<file path="config.mk">
export PLATFORM = asap7
export DESIGN_NAME = writeback_unit
export DESIGN_NICKNAME = d
export VERILOG_FILES = /design/src/rtl/wb_pkg.sv /design/src/rtl/wb_fifo.sv /design/src/rtl/writeback_unit.sv
export SDC_FILE = /design/constraint.sdc
export NUM_CORES = 1
export LEC_CHECK = 0
export BUFFER_PORTS_ARGS = -buffer_cell BUFx2_ASAP7_75t_R
export CORE_ASPECT_RATIO = 1.1
export CORE_MARGIN = 2
export CORE_UTILIZATION = 35
export CORNER = BC
export DETAILED_ROUTE_END_ITERATION = 6
export PLACE_DENSITY_LB_ADDON = 0.15
export SLEW_MARGIN = 15
export SYNTH_ARGS = -nofsm -noshare
export SYNTH_HDL_FRONTEND = slang
export SYNTH_SLANG_ARGS = --single-unit
</file>
<file path="constraint.sdc">
# times in ps, capacitances in fF
create_clock -name clk -period 220 [get_ports clk]
set_input_delay 44 -clock clk [delete_from_list [all_inputs] [get_ports clk]]
set_output_delay 44 -clock clk [all_outputs]
set_load 1 [all_outputs]
</file>
<file path="src/rtl/wb_pkg.sv">
// Shared write-back definitions: datapath widths and the long-path queue entry.
package wb_pkg;

    localparam int WordLen    = 32;
    localparam int RegAddrLen = 5;

    // One queued long-path result; kill marks an entry made stale by a later ALU write.
    typedef struct packed {
        logic [RegAddrLen-1:0] regIdx;
        logic [WordLen-1:0]    data;
        logic                  kill;
    } wb_entry_t;

endpackage

</file>
<file path="src/rtl/wb_fifo.sv">
// Circular buffer for long-path write-back results with per-entry cancellation by register index.
module wb_fifo
    import wb_pkg::*;
#(
    parameter int FifoDepth = 4
) (
    input  logic                          clk,
    input  logic                          rst,
    input  logic                          pushEn,
    input  wb_entry_t                     pushEntry,
    input  logic                          popEn,
    input  logic                          killEn,
    input  logic [RegAddrLen-1:0]         killReg,
    output wb_entry_t                     head,
    output logic [$clog2(FifoDepth):0]    count,
    output logic                          full,
    output logic                          empty
);

    localparam int PtrW = $clog2(FifoDepth);
    localparam int CntW = PtrW + 1;
    localparam logic [CntW-1:0] FullCount = CntW'(FifoDepth);

    wb_entry_t          mem [FifoDepth];
    logic [PtrW-1:0]    wrPtr;
    logic [PtrW-1:0]    rdPtr;

    assign head  = mem[rdPtr];
    assign full  = (count == FullCount);
    assign empty = (count == '0);

    // Pointer and occupancy bookkeeping; pointers wrap naturally at the power-of-two depth.
    always_ff @(posedge clk) begin
        if (rst) begin
            wrPtr <= '0;
            rdPtr <= '0;
            count <= '0;
        end else begin
            if (pushEn) wrPtr <= wrPtr + 1'b1;
            if (popEn)  rdPtr <= rdPtr + 1'b1;
            case ({pushEn, popEn})
                2'b10:   count <= count + 1'b1;
                2'b01:   count <= count - 1'b1;
                default: count <= count;
            endcase
        end
    end

    // Entry storage: cancel stale entries first, then let a push overwrite its slot with a fresh entry.
    always_ff @(posedge clk) begin
        if (rst) begin
            for (int i = 0; i < FifoDepth; i++) mem[i].kill <= 1'b0;
        end else begin
            for (int i = 0; i < FifoDepth; i++) begin
                if (killEn && (mem[i].regIdx == killReg)) mem[i].kill <= 1'b1;
            end
            if (pushEn) mem[wrPtr] <= pushEntry;
        end
    end

endmodule

</file>
<file path="src/rtl/writeback_unit.sv">
// Write-back arbiter: ALU results take priority, long-path results queue and drain when the ALU is idle.
module writeback_unit #(
    parameter int WordLen    = wb_pkg::WordLen,
    parameter int RegAddrLen = wb_pkg::RegAddrLen,
    parameter int FifoDepth  = 4
) (
    input  logic                          clk,
    input  logic                          rst,
    input  logic                          aluWbValid,
    input  logic [RegAddrLen-1:0]         aluWbReg,
    input  logic [WordLen-1:0]            aluWbData,
    input  logic                          memWbValid,
    output logic                          memWbReady,
    input  logic [RegAddrLen-1:0]         memWbReg,
    input  logic [WordLen-1:0]            memWbData,
    output logic                          regWrite,
    output logic [RegAddrLen-1:0]         writeRegister,
    output logic [WordLen-1:0]            writeData,
    output logic [$clog2(FifoDepth):0]    fifoCount,
    output logic                          busy
);

    import wb_pkg::*;

    logic      aluActive;
    logic      memAccept;
    logic      pushEn;
    logic      popEn;
    logic      fifoFull;
    logic      fifoEmpty;
    wb_entry_t pushEntry;
    wb_entry_t headEntry;

    // An ALU write to r0 is treated as no ALU activity at all.
    assign aluActive  = aluWbValid && (aluWbReg != '0);
    // Ready comes from registered occupancy only, so a same-cycle pop never opens a slot early.
    assign memWbReady = !rst && !fifoFull;
    assign memAccept  = memWbValid && memWbReady;
    // Accepted r0 writes and writes shadowed by a same-cycle ALU write to the same register are dropped.
    assign pushEn     = memAccept && (memWbReg != '0) && !(aluWbValid && (aluWbReg == memWbReg));
    assign popEn      = !aluActive && !fifoEmpty;
    assign pushEntry  = '{regIdx: memWbReg, data: memWbData, kill: 1'b0};
    assign busy       = (fifoCount != '0);

    wb_fifo #(
        .FifoDepth (FifoDepth)
    ) uFifo (
        .clk       (clk),
        .rst       (rst),
        .pushEn    (pushEn),
        .pushEntry (pushEntry),
        .popEn     (popEn),
        .killEn    (aluActive),
        .killReg   (aluWbReg),
        .head      (headEntry),
        .count     (fifoCount),
        .full      (fifoFull),
        .empty     (fifoEmpty)
    );

    // Register-file write port: ALU first, then the queue head (killed heads drain silently).
    always_ff @(posedge clk) begin
        if (rst) begin
            regWrite      <= 1'b0;
            writeRegister <= '0;
            writeData     <= '0;
        end else if (aluActive) begin
            regWrite      <= 1'b1;
            writeRegister <= aluWbReg;
            writeData     <= aluWbData;
        end else if (popEn) begin
            regWrite      <= !headEntry.kill;
            writeRegister <= headEntry.regIdx;
            writeData     <= headEntry.data;
        end else begin
            regWrite      <= 1'b0;
        end
    end

endmodule

</file>
==> summary.txt, run 1 <==
STA
  – Final setup margin: -12.43 ps
  – FMAX: approximately 4300 MHz
  – Unrepaired setup endpoints after global routing: yes
  – Final Hold Viols: 0
  – Setup-failing EPs final: 8
  – Worst slew pin tran: ~130 ps
  – Final Skew: 4.346 ps
  – Final Max Slew Viols: 0
  – Final period util: 1.056
  – Worst slew margin: 0.5990
  – Post-Route Setup TNS: -60.09 ps
  – Min Tclk post-route: about 230 ps

Route
  – WL M4: 301 um
  – ANT nets after route: 0
  – WL final: ~4000 um
  – DR pass1 iterations: 3
  – DRC viols: 0
  – M3 wire len: 1844 um
  – M2 wire length: about 1800 um
  – WL/cell: 2.688 um
  – Via count: about 11k
  – Initial DRC Count: 281
  – Number of vias per cell: about 7.5

Critical path
  – CP top delay family: compound AO/OA/AOI/OAI gates
  – CP startpoint kind: flip-flop
  – CP Cell Sequence: BUFx24 -> OA211x2 -> OR3x1 -> OA211x2 -> OA21x2
  – Worst EP required: 275 ps
  – Crit. End Element: flip-flop
  – Worst-path maximum fanout: 72
  – Largest stage delay, worst path: roughly 52 ps
  – Worst Path Arrival: ~290 ps
  – CP Buf/Inv Count: 1
  – R2R Setup Slk: -12 ps
  – Crit-path most repeated cell: OA211x2
  – Critical path class: flip-flop to flip-flop
  – CP max stage cell: DFFHQNx3

Die
  – Die area: between 600 and 700 sq um
  – Core ar.: approximately 420 sq um
  – Horiz. Die Dim: around 24 um
  – Row Count: 79
  – I/O Pins: 121
  – Die Y: 25.54 um
  – Starting Density: 0.3549

Yosys
  – Cell variety after synth: 32
  – Post-Syn Instances: between 1k and 1.5k
  – Synth Warn #: 1
  – Syn Std Cell Area: between 100 and 150 sq um
  – Register area share after synthesis: 0.3932
  – Synth Net Count: approximately 1.3k
  – Synth Register Bits: roughly 200
  – Syn Area/Cell: between 0.1 and 0.15 sq um

Finish
  – Most common cell after layout, fill and taps aside: DFFHQNx1
  – Ant diodes: 0
  – Syn-to-layout area delta: 14.29%
  – Fin nets: approximately 1.4k
  – Number of fill cells: between 2k and 2.5k
  – Layout Cells excl Fill: ~1.5k
  – Share of cells above drive strength 1: 0.3376
  – Commonest non-fill, non-tap cells in the layout: 198 x DFFHQNx1, 195 x INVx1, 152 x AND4x1

GRT
  – Vias in the first global route: around 10k
  – Gr ovfl total: 0
  – First-pass GRT wire length: roughly 6000 um
  – Largest net degree at the start of global routing: 73
  – GRT Total Usage: 0.07874

Clock tree
  – H-Tree Depth: 4
  – CTS tree: built
  – TritonCTS Buffers: 17
  – Clk sinks: approximately 200
  – Clock transition at the registers of the reported paths: between 10 and 15 ps
  – CTS root buffer: BUFx8
  – Hold-fix buffers at CTS: 0
  – Worst-skew pair later-pin latency: 60 ps
  – Clk buf depth: 2

Placed design
  – PortBufs: 120
  – HPWL Detailed: ~2600 um
  – GPL Wtd Cong: between 0.5 and 0.6
  – Placed Instances: 1447

Power and ir drop
  – Worst VDD drop: roughly 8.5 mV
  – Power per Cell Area: approximately 26000 mW/mm^2
  – Leak pwr: 115.1 nW

Run status
  – Failing checks: negative setup slack
  – Status: finished with violations

Run
  – Max Cap Viol: 0

Hold path
  – Hold Crit Class: input pin to flip-flop
==> through the flow <==
step / power [mW] / setup WS (ps) / hold slack, ps / utilization / cell area [sq um]
2_1_floorplan: 2.776 / 0.1721 / 35.54 / - / 147.9
3_3_place_gp: 2.979 / -21.98 / 36.77 / 0.3846 / 159.9
3_5_place_dp: 2.980 / -21.28 / 37.03 / 0.3846 / 159.9
4_1_cts: 4.399 / 0.5263 / 1.033 / 0.4042 / 168.0
5_1_grt: 4.503 / -2.165 / 2.167 / 0.4056 / 168.6
6_report: 4.375 / -12.43 / 5.341 / 0.4056 / 168.6
==> power breakdown <==
| part | internal (mW) | switching (mW) |
|---|---|---|
| clock | 0.816 | 0.590 |
| sequential | 1.75 | 0.134 |
| combinational | 0.606 | 0.479 |
| total | 3.17 | 1.20 |
==> Yosys cell counts, drive strengths merged <==
| cell type | count | share of area |
|---|---|---|
| AND2 | 10 | 0.0059 |
| DFFHQN | 199 | 0.39 |
| AO21 | 151 | 0.090 |
| BUF | 123 | 0.076 |
| OR3 | 40 | 0.024 |
| NAND3 | 5 | 0.0090 |
| AND4 | 152 | 0.11 |
| OA211 | 112 | 0.089 |
| OR5 | 4 | 0.0032 |
| OR2 | 1 | 0.00059 |
| XNOR2 | 11 | 0.012 |
| AO32 | 2 | 0.0016 |
| AOI21 | 6 | 0.0047 |
| OA21 | 38 | 0.026 |
| OAI21 | 2 | 0.0016 |
| AND3 | 45 | 0.027 |
| XOR2 | 16 | 0.018 |
| OR4 | 2 | 0.0014 |
| INV | 196 | 0.058 |
| AO221 | 2 | 0.0020 |
| AO31 | 1 | 0.0016 |
| AND5 | 3 | 0.0024 |
| NOR2 | 2 | 0.0012 |
| NAND2 | 81 | 0.048 |
==> path summary, 6_finish.rpt <==
path | startpoint | end | cells after the start
max | flip-flop | writeData[22] | 5
min | rst | regWrite | 3
max reg2reg | flip-flop | writeData[22] | 5
min reg2reg | uFifo.mem[0][11] | uFifo.mem[0][11] | 1
==> layout make-up <==
class                           count  area [sq um]  area share
Clock inverter                      9        0.9623    0.005706
Timing Repair Buffer              220         20.14      0.1194
Tap cell                          158         4.607     0.02732
Inverter                          196         8.617     0.05109
Clock buffer                       23         6.197     0.03674
Sequential cell                   199         58.06      0.3443
Multi-Input combinational cell    686         70.07      0.4155
==> routing by layer <==
layer	track usage	vias to the layer above
M7	0	-
M6	0	0
M5	0.02034	2
M4	0.02528	81
M3	0.1516	516
M2	0.1870	6270
M1	-	4383
==> registers in the layout (all words and copies together), names as in the netlist, named ones only <==
| signal | flops |
|---|---|
| regWrite | 1 |
| uFifo.count | 3 |
| uFifo.wrPtr | 2 |
| writeData | 32 |
| writeRegister | 5 |
| uFifo.rdPtr | 2 |
| uFifo.mem | 152 |
==> logic make-up after synthesis <==
logic type	Yosys count	synth area share
compound gates	314	0.2159
simple gates	345	0.2272
flops	199	0.3932
buf+inv	319	0.1342
xor+xnor	27	0.02954
==> worst register-to-register path, stage delays in order (launching register included) <==
cell	delay, ps
DFFHQNx3	52
BUFx24	27
OA211x2	77
OR3x1	24
OA211x2	30
OA21x2	17
==> repair_timing <==
action,CTS,global route
endpoints found under the setup margin,1,49
resized for setup,10,6
gates cloned,1,0
endpoints found under the hold margin,0,0
pin swaps,1,16
setup buffers,7,5
No activity file was read; power rests on OpenSTA's default activity.
==> run 2, diff against run 1 <==
- CAP_MARGIN: unset -> 10
- CELL_PAD_IN_SITES_DETAIL_PLACEMENT: unset -> 0
- CELL_PAD_IN_SITES_GLOBAL_PLACEMENT: unset -> 1
==> run 2 against run 1 <==
Compared with the run above: the run still ends with negative setup slack unresolved; setup slack improved by 7.5 ps; die area did not move; global-route usage rose by 0.29 points; critical path depth rose by 2; final area fell by 0.15%; sequential share of layout area rose by 0.051 points; critical endpoint is now uFifo.count[2].
==> summary.txt, run 2 (synthesis gave the netlist of run 1 again) <==
Run status
  – Status: finished with violations
  – Failing checks: negative setup slack

Die
  – Horiz. Die Dim: 23.58 um (unchanged)
  – I/O Pins: 121 (unchanged)
  – Row Count: 79 (unchanged)
  – Die area: 602.0 sq um (unchanged)
  – Core ar.: 415.8 sq um (unchanged)
  – Starting Density: 0.3549 (unchanged)
  – Die Y: 25.54 um (unchanged)

Route
  – DRC viols: 0 (unchanged)
  – ANT nets after route: 0 (unchanged)
  – WL M4: 324 um (+7.6%)
  – Via count: 11.27k (+0.20%)
  – DR pass1 iterations: 5 (+2)
  – M3 wire len: 2013 um (+9.2%)
  – Initial DRC Count: 228 (-19%)
  – M2 wire length: 1722 um (-1.6%)
  – WL final: 4170 um (+4.0%)
  – WL/cell: 2.808 um (+4.5%)
  – Number of vias per cell: 7.592 (+0.60%)

Critical path
  – Reg-to-Reg Start: uFifo.count[1]
  – Last element of the critical path: uFifo.count[2]
  – Worst Path Arrival: 275 ps (-12 ps)
  – CP startpoint kind: flip-flop
  – Worst EP required: 270 ps (-5 ps)
  – Register-to-Register Path Depth: 7 (+2)
  – RR Endpoint: uFifo.count[2]
  – Setup crit start: uFifo.count[1]
  – Crit. End Element: flip-flop
  – R2R Setup Slk: -5 ps (+8 ps)
  – Critical path class: flip-flop to flip-flop
  – Worst-path maximum fanout: 52 (-28%)

Run
  – Max Cap Viol: 0 (unchanged)

STA
  – Final period util: 1.022 (-0.03428)
  – Setup-failing EPs final: 3 (-5)
  – Worst slew margin: 0.6675 (+0.06857)
  – Post-Route Setup TNS: -5.325 ps (+54.77 ps)
  – Min Tclk post-route: 224.9 ps (-7.543 ps)
  – Final Skew: 6.104 ps (+1.758 ps)
  – Final Hold Viols: 0 (unchanged)
  – Unrepaired setup endpoints after global routing: no
  – Worst slew pin tran: 106.4 ps (-21.94 ps)
  – Final setup margin: -4.886 ps (+7.543 ps)
  – FMAX: 4447 MHz (+3.4%)
  – Final Max Slew Viols: 0 (unchanged)

Finish
  – Biggest register: uFifo.mem
  – Ant diodes: 0 (unchanged)
  – Largest regs: uFifo.mem x152, writeData x32, writeRegister x5
  – Final Core Density: 0.4050 (-0.0005960)
  – Max FFs per register: 152 (unchanged)
  – Commonest non-fill, non-tap cells in the layout: 198 x DFFHQNx1, 195 x INVx1, 152 x AND4x1
  – Syn-to-layout area delta: 14.12%
  – Fin nets: 1392 (-0.43%)
  – Most common cell after layout, fill and taps aside: DFFHQNx1
  – Share of cells above drive strength 1: 0.3338 (-0.003749)

Clock tree
  – H-Tree Depth: 4 (unchanged)
  – Hold-fix buffers at CTS: 0 (unchanged)
  – CTS root buffer: BUFx8
  – TritonCTS Buffers: 17 (unchanged)
  – CTS tree: built
  – Clock transition at the registers of the reported paths: 13 ps (about the same)
  – Clk sinks: 199 (unchanged)
  – Worst-skew pair later-pin latency: 62 ps (+2 ps)
  – Clk buf depth: 2 (unchanged)

GRT
  – Largest net degree at the start of global routing: 53 (-27%)
  – Gr ovfl total: 0 (unchanged)
  – First-pass GRT wire length: 6056 um (+2.3%)
  – GRT Total Usage: 0.08166 (+0.002915)
  – Vias in the first global route: 10.03k (+0.090%)

Placed design
  – PortBufs: 120 (unchanged)
  – HPWL Detailed: 2761 um (+5.8%)
  – Place WS: -23.88 ps (-2.602 ps)
  – GPL Wtd Cong: 0.5654 (+3.8%)

Hold path
  – Worst Hold Depth: 3 (unchanged)
  – Hold Crit Class: input pin to flip-flop

Power and ir drop
  – Power per Cell Area: 26700 mW/mm^2 (+2.9%)
  – Worst VDD drop: 8.914 mV (+4.5%)
  – Leak pwr: 114.5 nW (-0.57%)
  – Final Power: 4.497 mW (+2.8%)
[run 2: cell count changes in the layout (fill, tap and decap cells not counted), sizes merged]
cell and delta:
CKINVDC +1, BUF -8, INV +1
[run 2: final cells by class]
cell class / instances / area, sq um
fill: 2198 / 247.4
multi-input combinational: 686 / 70.01
clock buffer: 21 / 6.532
inverter: 196 / 8.588
sequential: 199 / 58.06
clock inverter: 11 / 1.633
tap: 158 / 4.607
timing repair buffer: 214 / 18.97
[run 2: routing by layer]
layer | part of all wire | up-vias | track usage
M5 | 0.026 | 0 | 0.02001
M4 | 0.078 | 81 | 0.02235
M1 | - | 4372 | -
M7 | 0 | - | 0
M2 | 0.41 | 6234 | 0.1880
M6 | 0 | 0 | 0
M3 | 0.48 | 587 | 0.1661
[run 2: metrics by stage]
step / instances / hold slack [ps] / instance area, sq um
6_report: 1485 / 3.794 / 168.4
5_1_grt: 1485 / 0.6666 / 168.4
4_1_cts: 1484 / 0.8784 / 168.3
3_5_place_dp: 1446 / 36.76 / 159.4
3_3_place_gp: 1446 / 37.43 / 159.4
2_1_floorplan: 1204 / 35.54 / 147.9
[run 2: critical path: stages (launching register included)]
cell and delay, ps:
DFFHQNx1 41, BUFx3 16, NAND2x1 7, OA21x2 22, AND3x4 24, BUFx10 21, NAND3x1 28, AND4x1 24
[run 2: power by group]
| group | internal [mW] | switching, mW | total (mW) |
|---|---|---|---|
| registers | 1.75 | 0.135 | 1.88 |
| clock network | 0.899 | 0.640 | 1.54 |
| logic | 0.596 | 0.479 | 1.07 |
[run 2: worst min-delay path by stage]
stage	startpoint	to	slack [ps]
floorplan	uFifo.mem[0][11]	uFifo.mem[0][11]	36
CTS	aluWbData[0]	writeData[0]	0.9
global placement	uFifo.mem[0][11]	uFifo.mem[0][11]	37
detailed placement	uFifo.mem[0][11]	uFifo.mem[0][11]	37
finish	rst	regWrite	4
global route	rst	regWrite	0.7
[run 2: what timing repair did]
item,in CTS,in global routing
endpoints found under the setup margin,1,49
gates cloned,0,0
setup buffers,6,3
gates resized for setup,7,1
pin swaps,1,1
==> run 3, diff against run 2 <==
- BUFFER_PORTS_ARGS: -buffer_cell BUFx2_ASAP7_75t_R -> unset
- DONT_BUFFER_PORTS: unset -> 1
==> run 3 against run 2 <==
Compared with the run above: the flow now finishes without violations; first-iteration DRC count grew 11%; final area decreased by 0.68%; power grew 1.3%; critical path type is now flip-flop to primary output.
==> summary.txt, run 3 (synthesis gave the netlist of run 1 again) <==
Run status
  – Status: complete, no violations

Clock tree
  – Clk sinks: 199 (unchanged)
  – H-Tree Depth: 4 (unchanged)
  – TritonCTS Buffers: 17 (unchanged)
  – Clk buf depth: 2 (unchanged)
  – Clock transition at the registers of the reported paths: 13 ps (about the same)
  – CTS root buffer: BUFx8
  – CTS tree: built
  – Worst-skew pair later-pin latency: 63 ps (about the same)

Route
  – Number of vias per cell: 7.726 (+1.8%)
  – DR pass1 iterations: 4 (-1)
  – Via count: 11.23k (-0.43%)
  – WL/cell: 2.896 um (+3.1%)
  – Initial DRC Count: 252 (+11%)
  – DRC viols: 0 (unchanged)
  – ANT nets after route: 0 (unchanged)
  – WL final: 4208 um (+0.91%)

Critical path
  – Crit. End Element: primary output
  – Worst Path Arrival: 164 ps (-111 ps)
  – Reg-to-Reg Start: uFifo.count[0]
  – Setup crit start: uFifo.count[0]
  – Critical path class: flip-flop to primary output
  – Largest stage delay, worst path: 38 ps (-2 ps)
  – CP max stage cell: DFFHQNx1
  – Worst EP required: 176 ps (-94 ps)
  – Register-to-Register Path Depth: 8 (+1)
  – Crit-path most repeated cell: BUFx3
  – R2R Setup Slk: 13 ps (+18 ps)
  – RR Endpoint: uFifo.mem[2][7]
  – CP Cell Sequence: BUFx3 -> NAND2x1 -> OA21x2 -> BUFx3
  – Worst-path maximum fanout: 2 (-96%)
  – Last element of the critical path: memWbReady
  – CP startpoint kind: flip-flop

Power and ir drop
  – Combinational Power Share: 0.229 (-0.010)
  – Switching portion of total power: 0.2738 (-0.004979)
  – Leak pwr: 115.7 nW (+1.1%)
  – Power per Cell Area: 27230 mW/mm^2 (+2.0%)
  – Final Power: 4.554 mW (+1.3%)
  – Sequential power share: 0.413 (-0.006)
  – Clock power share: 0.358 (+0.016)
  – Int Power: 3.308 mW (+2.0%)
  – Sw Pwr: 1.247 mW (-0.53%)
  – Worst VDD drop: 10.22 mV (+15%)

GRT
  – Gr ovfl total: 0 (unchanged)
  – Vias in the first global route: 10.00k (-0.26%)
  – First-pass GRT wire length: 6060 um (about the same)
  – GRT Total Usage: 0.08228 (+0.0006247)
  – Largest net degree at the start of global routing: 60 (+13%)

STA
  – FMAX: 4804 MHz (+8.0%)
  – Post-Route Setup TNS: 0 ps (+5.325 ps)
  – Final period util: 0.9463 (-0.07594)
  – Final Hold Viols: 0 (unchanged)
  – Worst slew margin: 0.6636 (-0.003911)
  – Unrepaired setup endpoints after global routing: no
  – Final Max Slew Viols: 0 (unchanged)
  – Final Skew: 6.289 ps (+0.1851 ps)
  – Min Tclk post-route: 208.2 ps (-16.71 ps)
  – Setup-failing EPs final: 0 (-3)
  – Worst slew pin tran: 107.6 ps (+1.251 ps)

Finish
  – Share of cells above drive strength 1: 0.3174 (-0.01646)
  – Syn-to-layout area delta: 13.34%
  – Number of fill cells: 2090 (-4.9%)
  – Final Core Density: 0.4022 (-0.002770)
  – Design area: 167.2 sq um (-0.68%)
  – Ant diodes: 0 (unchanged)
  – Max FFs per register: 152 (unchanged)
  – Most common cell after layout, fill and taps aside: DFFHQNx1
  – Fin nets: 1360 (-2.3%)
  – Biggest register: uFifo.mem
  – Commonest non-fill, non-tap cells in the layout: 198 x DFFHQNx1, 195 x INVx1, 152 x AND4x1
  – Largest regs: uFifo.mem x152, writeData x32, writeRegister x5

Placed design
  – HPWL Detailed: 2697 um (-2.3%)
  – Placed cell area: 150.7 sq um (-5.4%)
  – GPL Wtd Cong: 0.5493 (-2.8%)
  – PortBufs: 0 (-100%)

Die
  – I/O Pins: 121 (unchanged)
  – Die area: 602.0 sq um (unchanged)
  – Core ar.: 415.8 sq um (unchanged)
  – Starting Density: 0.3549 (unchanged)
  – Row Count: 79 (unchanged)
  – Die Y: 25.54 um (unchanged)
  – Horiz. Die Dim: 23.58 um (unchanged)

Run
  – Max Cap Viol: 0 (unchanged)

Hold path
  – Hold Crit Class: input pin to flip-flop
==> run 3: how the worst min path moves through the flow <==
stage,startpoint,endpoint,slack (ps),cells past startpoint
floorplan,uFifo.mem[0][11],uFifo.mem[0][11],36,1
global placement,uFifo.mem[0][11],uFifo.mem[0][11],37,1
detailed placement,uFifo.mem[0][11],uFifo.mem[0][11],37,1
CTS,aluWbValid,writeData[19],2,2
global route,memWbData[28],uFifo.mem[1][29],3,3
finish,aluWbValid,writeData[19],4,2
==> run 3: stage by stage <==
step / setup WS, ps / hold slack [ps] / cells
floorplan: 0.1721 / 35.54 / 1204
global placement: -1.857 / 36.70 / 1319
detailed placement: -2.289 / 36.69 / 1319
CTS: 0.6672 / 2.109 / 1447
global route: 6.170 / 2.890 / 1453
finish: 11.82 / 4.477 / 1453
==> run 3: area by class of cell <==
type                       count  area [sq um]  share of cell area
clock buffer                  22         7.130             0.04263
clock inverter                10         1.516            0.009066
timing repair buffer         182         17.31              0.1035
inverter                     196         8.617             0.05152
sequential                   199         58.06              0.3471
tap                          158         4.607             0.02755
multi-input combinational    686         70.01              0.4186
==> run 3: per-layer routing <==
metal,GRT usage,vias up,routed length [um]
M7,0,-,0
M6,0,0,0
M5,0.01955,0,109
M4,0.02337,81,302
M3,0.1711,573,2068
M2,0.1849,6266,1727
M1,-,4306,-
==> run 3: critical path: cells and delay by family, from the launching register on <==
family | cells | cell delay, ps
flip-flops | 1 | 38
AO/OA/AOI/OAI | 1 | 20
buffers and inverters | 2 | 32
AND/OR/NAND/NOR | 1 | 11
==> run 3: power groups by stage <==
stage	Combinational, mW	Sequential [mW]	Clock [mW]
floorplan	0.862	1.91	0
global placement	0.966	1.93	0
detailed placement	0.968	1.93	0
CTS	1.05	1.89	1.65
global route	1.10	1.89	1.68
finish	1.04	1.88	1.63
==> run 3: what timing repair did <==
| item | CTS | global route |
|---|---|---|
| setup endpoints to repair | 1 | 20 |
| setup buffers | 7 | 7 |
| cloned | 1 | 0 |
| hold buffers | 88 | 0 |
| resized for setup | 8 | 1 |
| pin swaps | 0 | 2 |
| endpoints found under the hold margin | 186 | 0 |
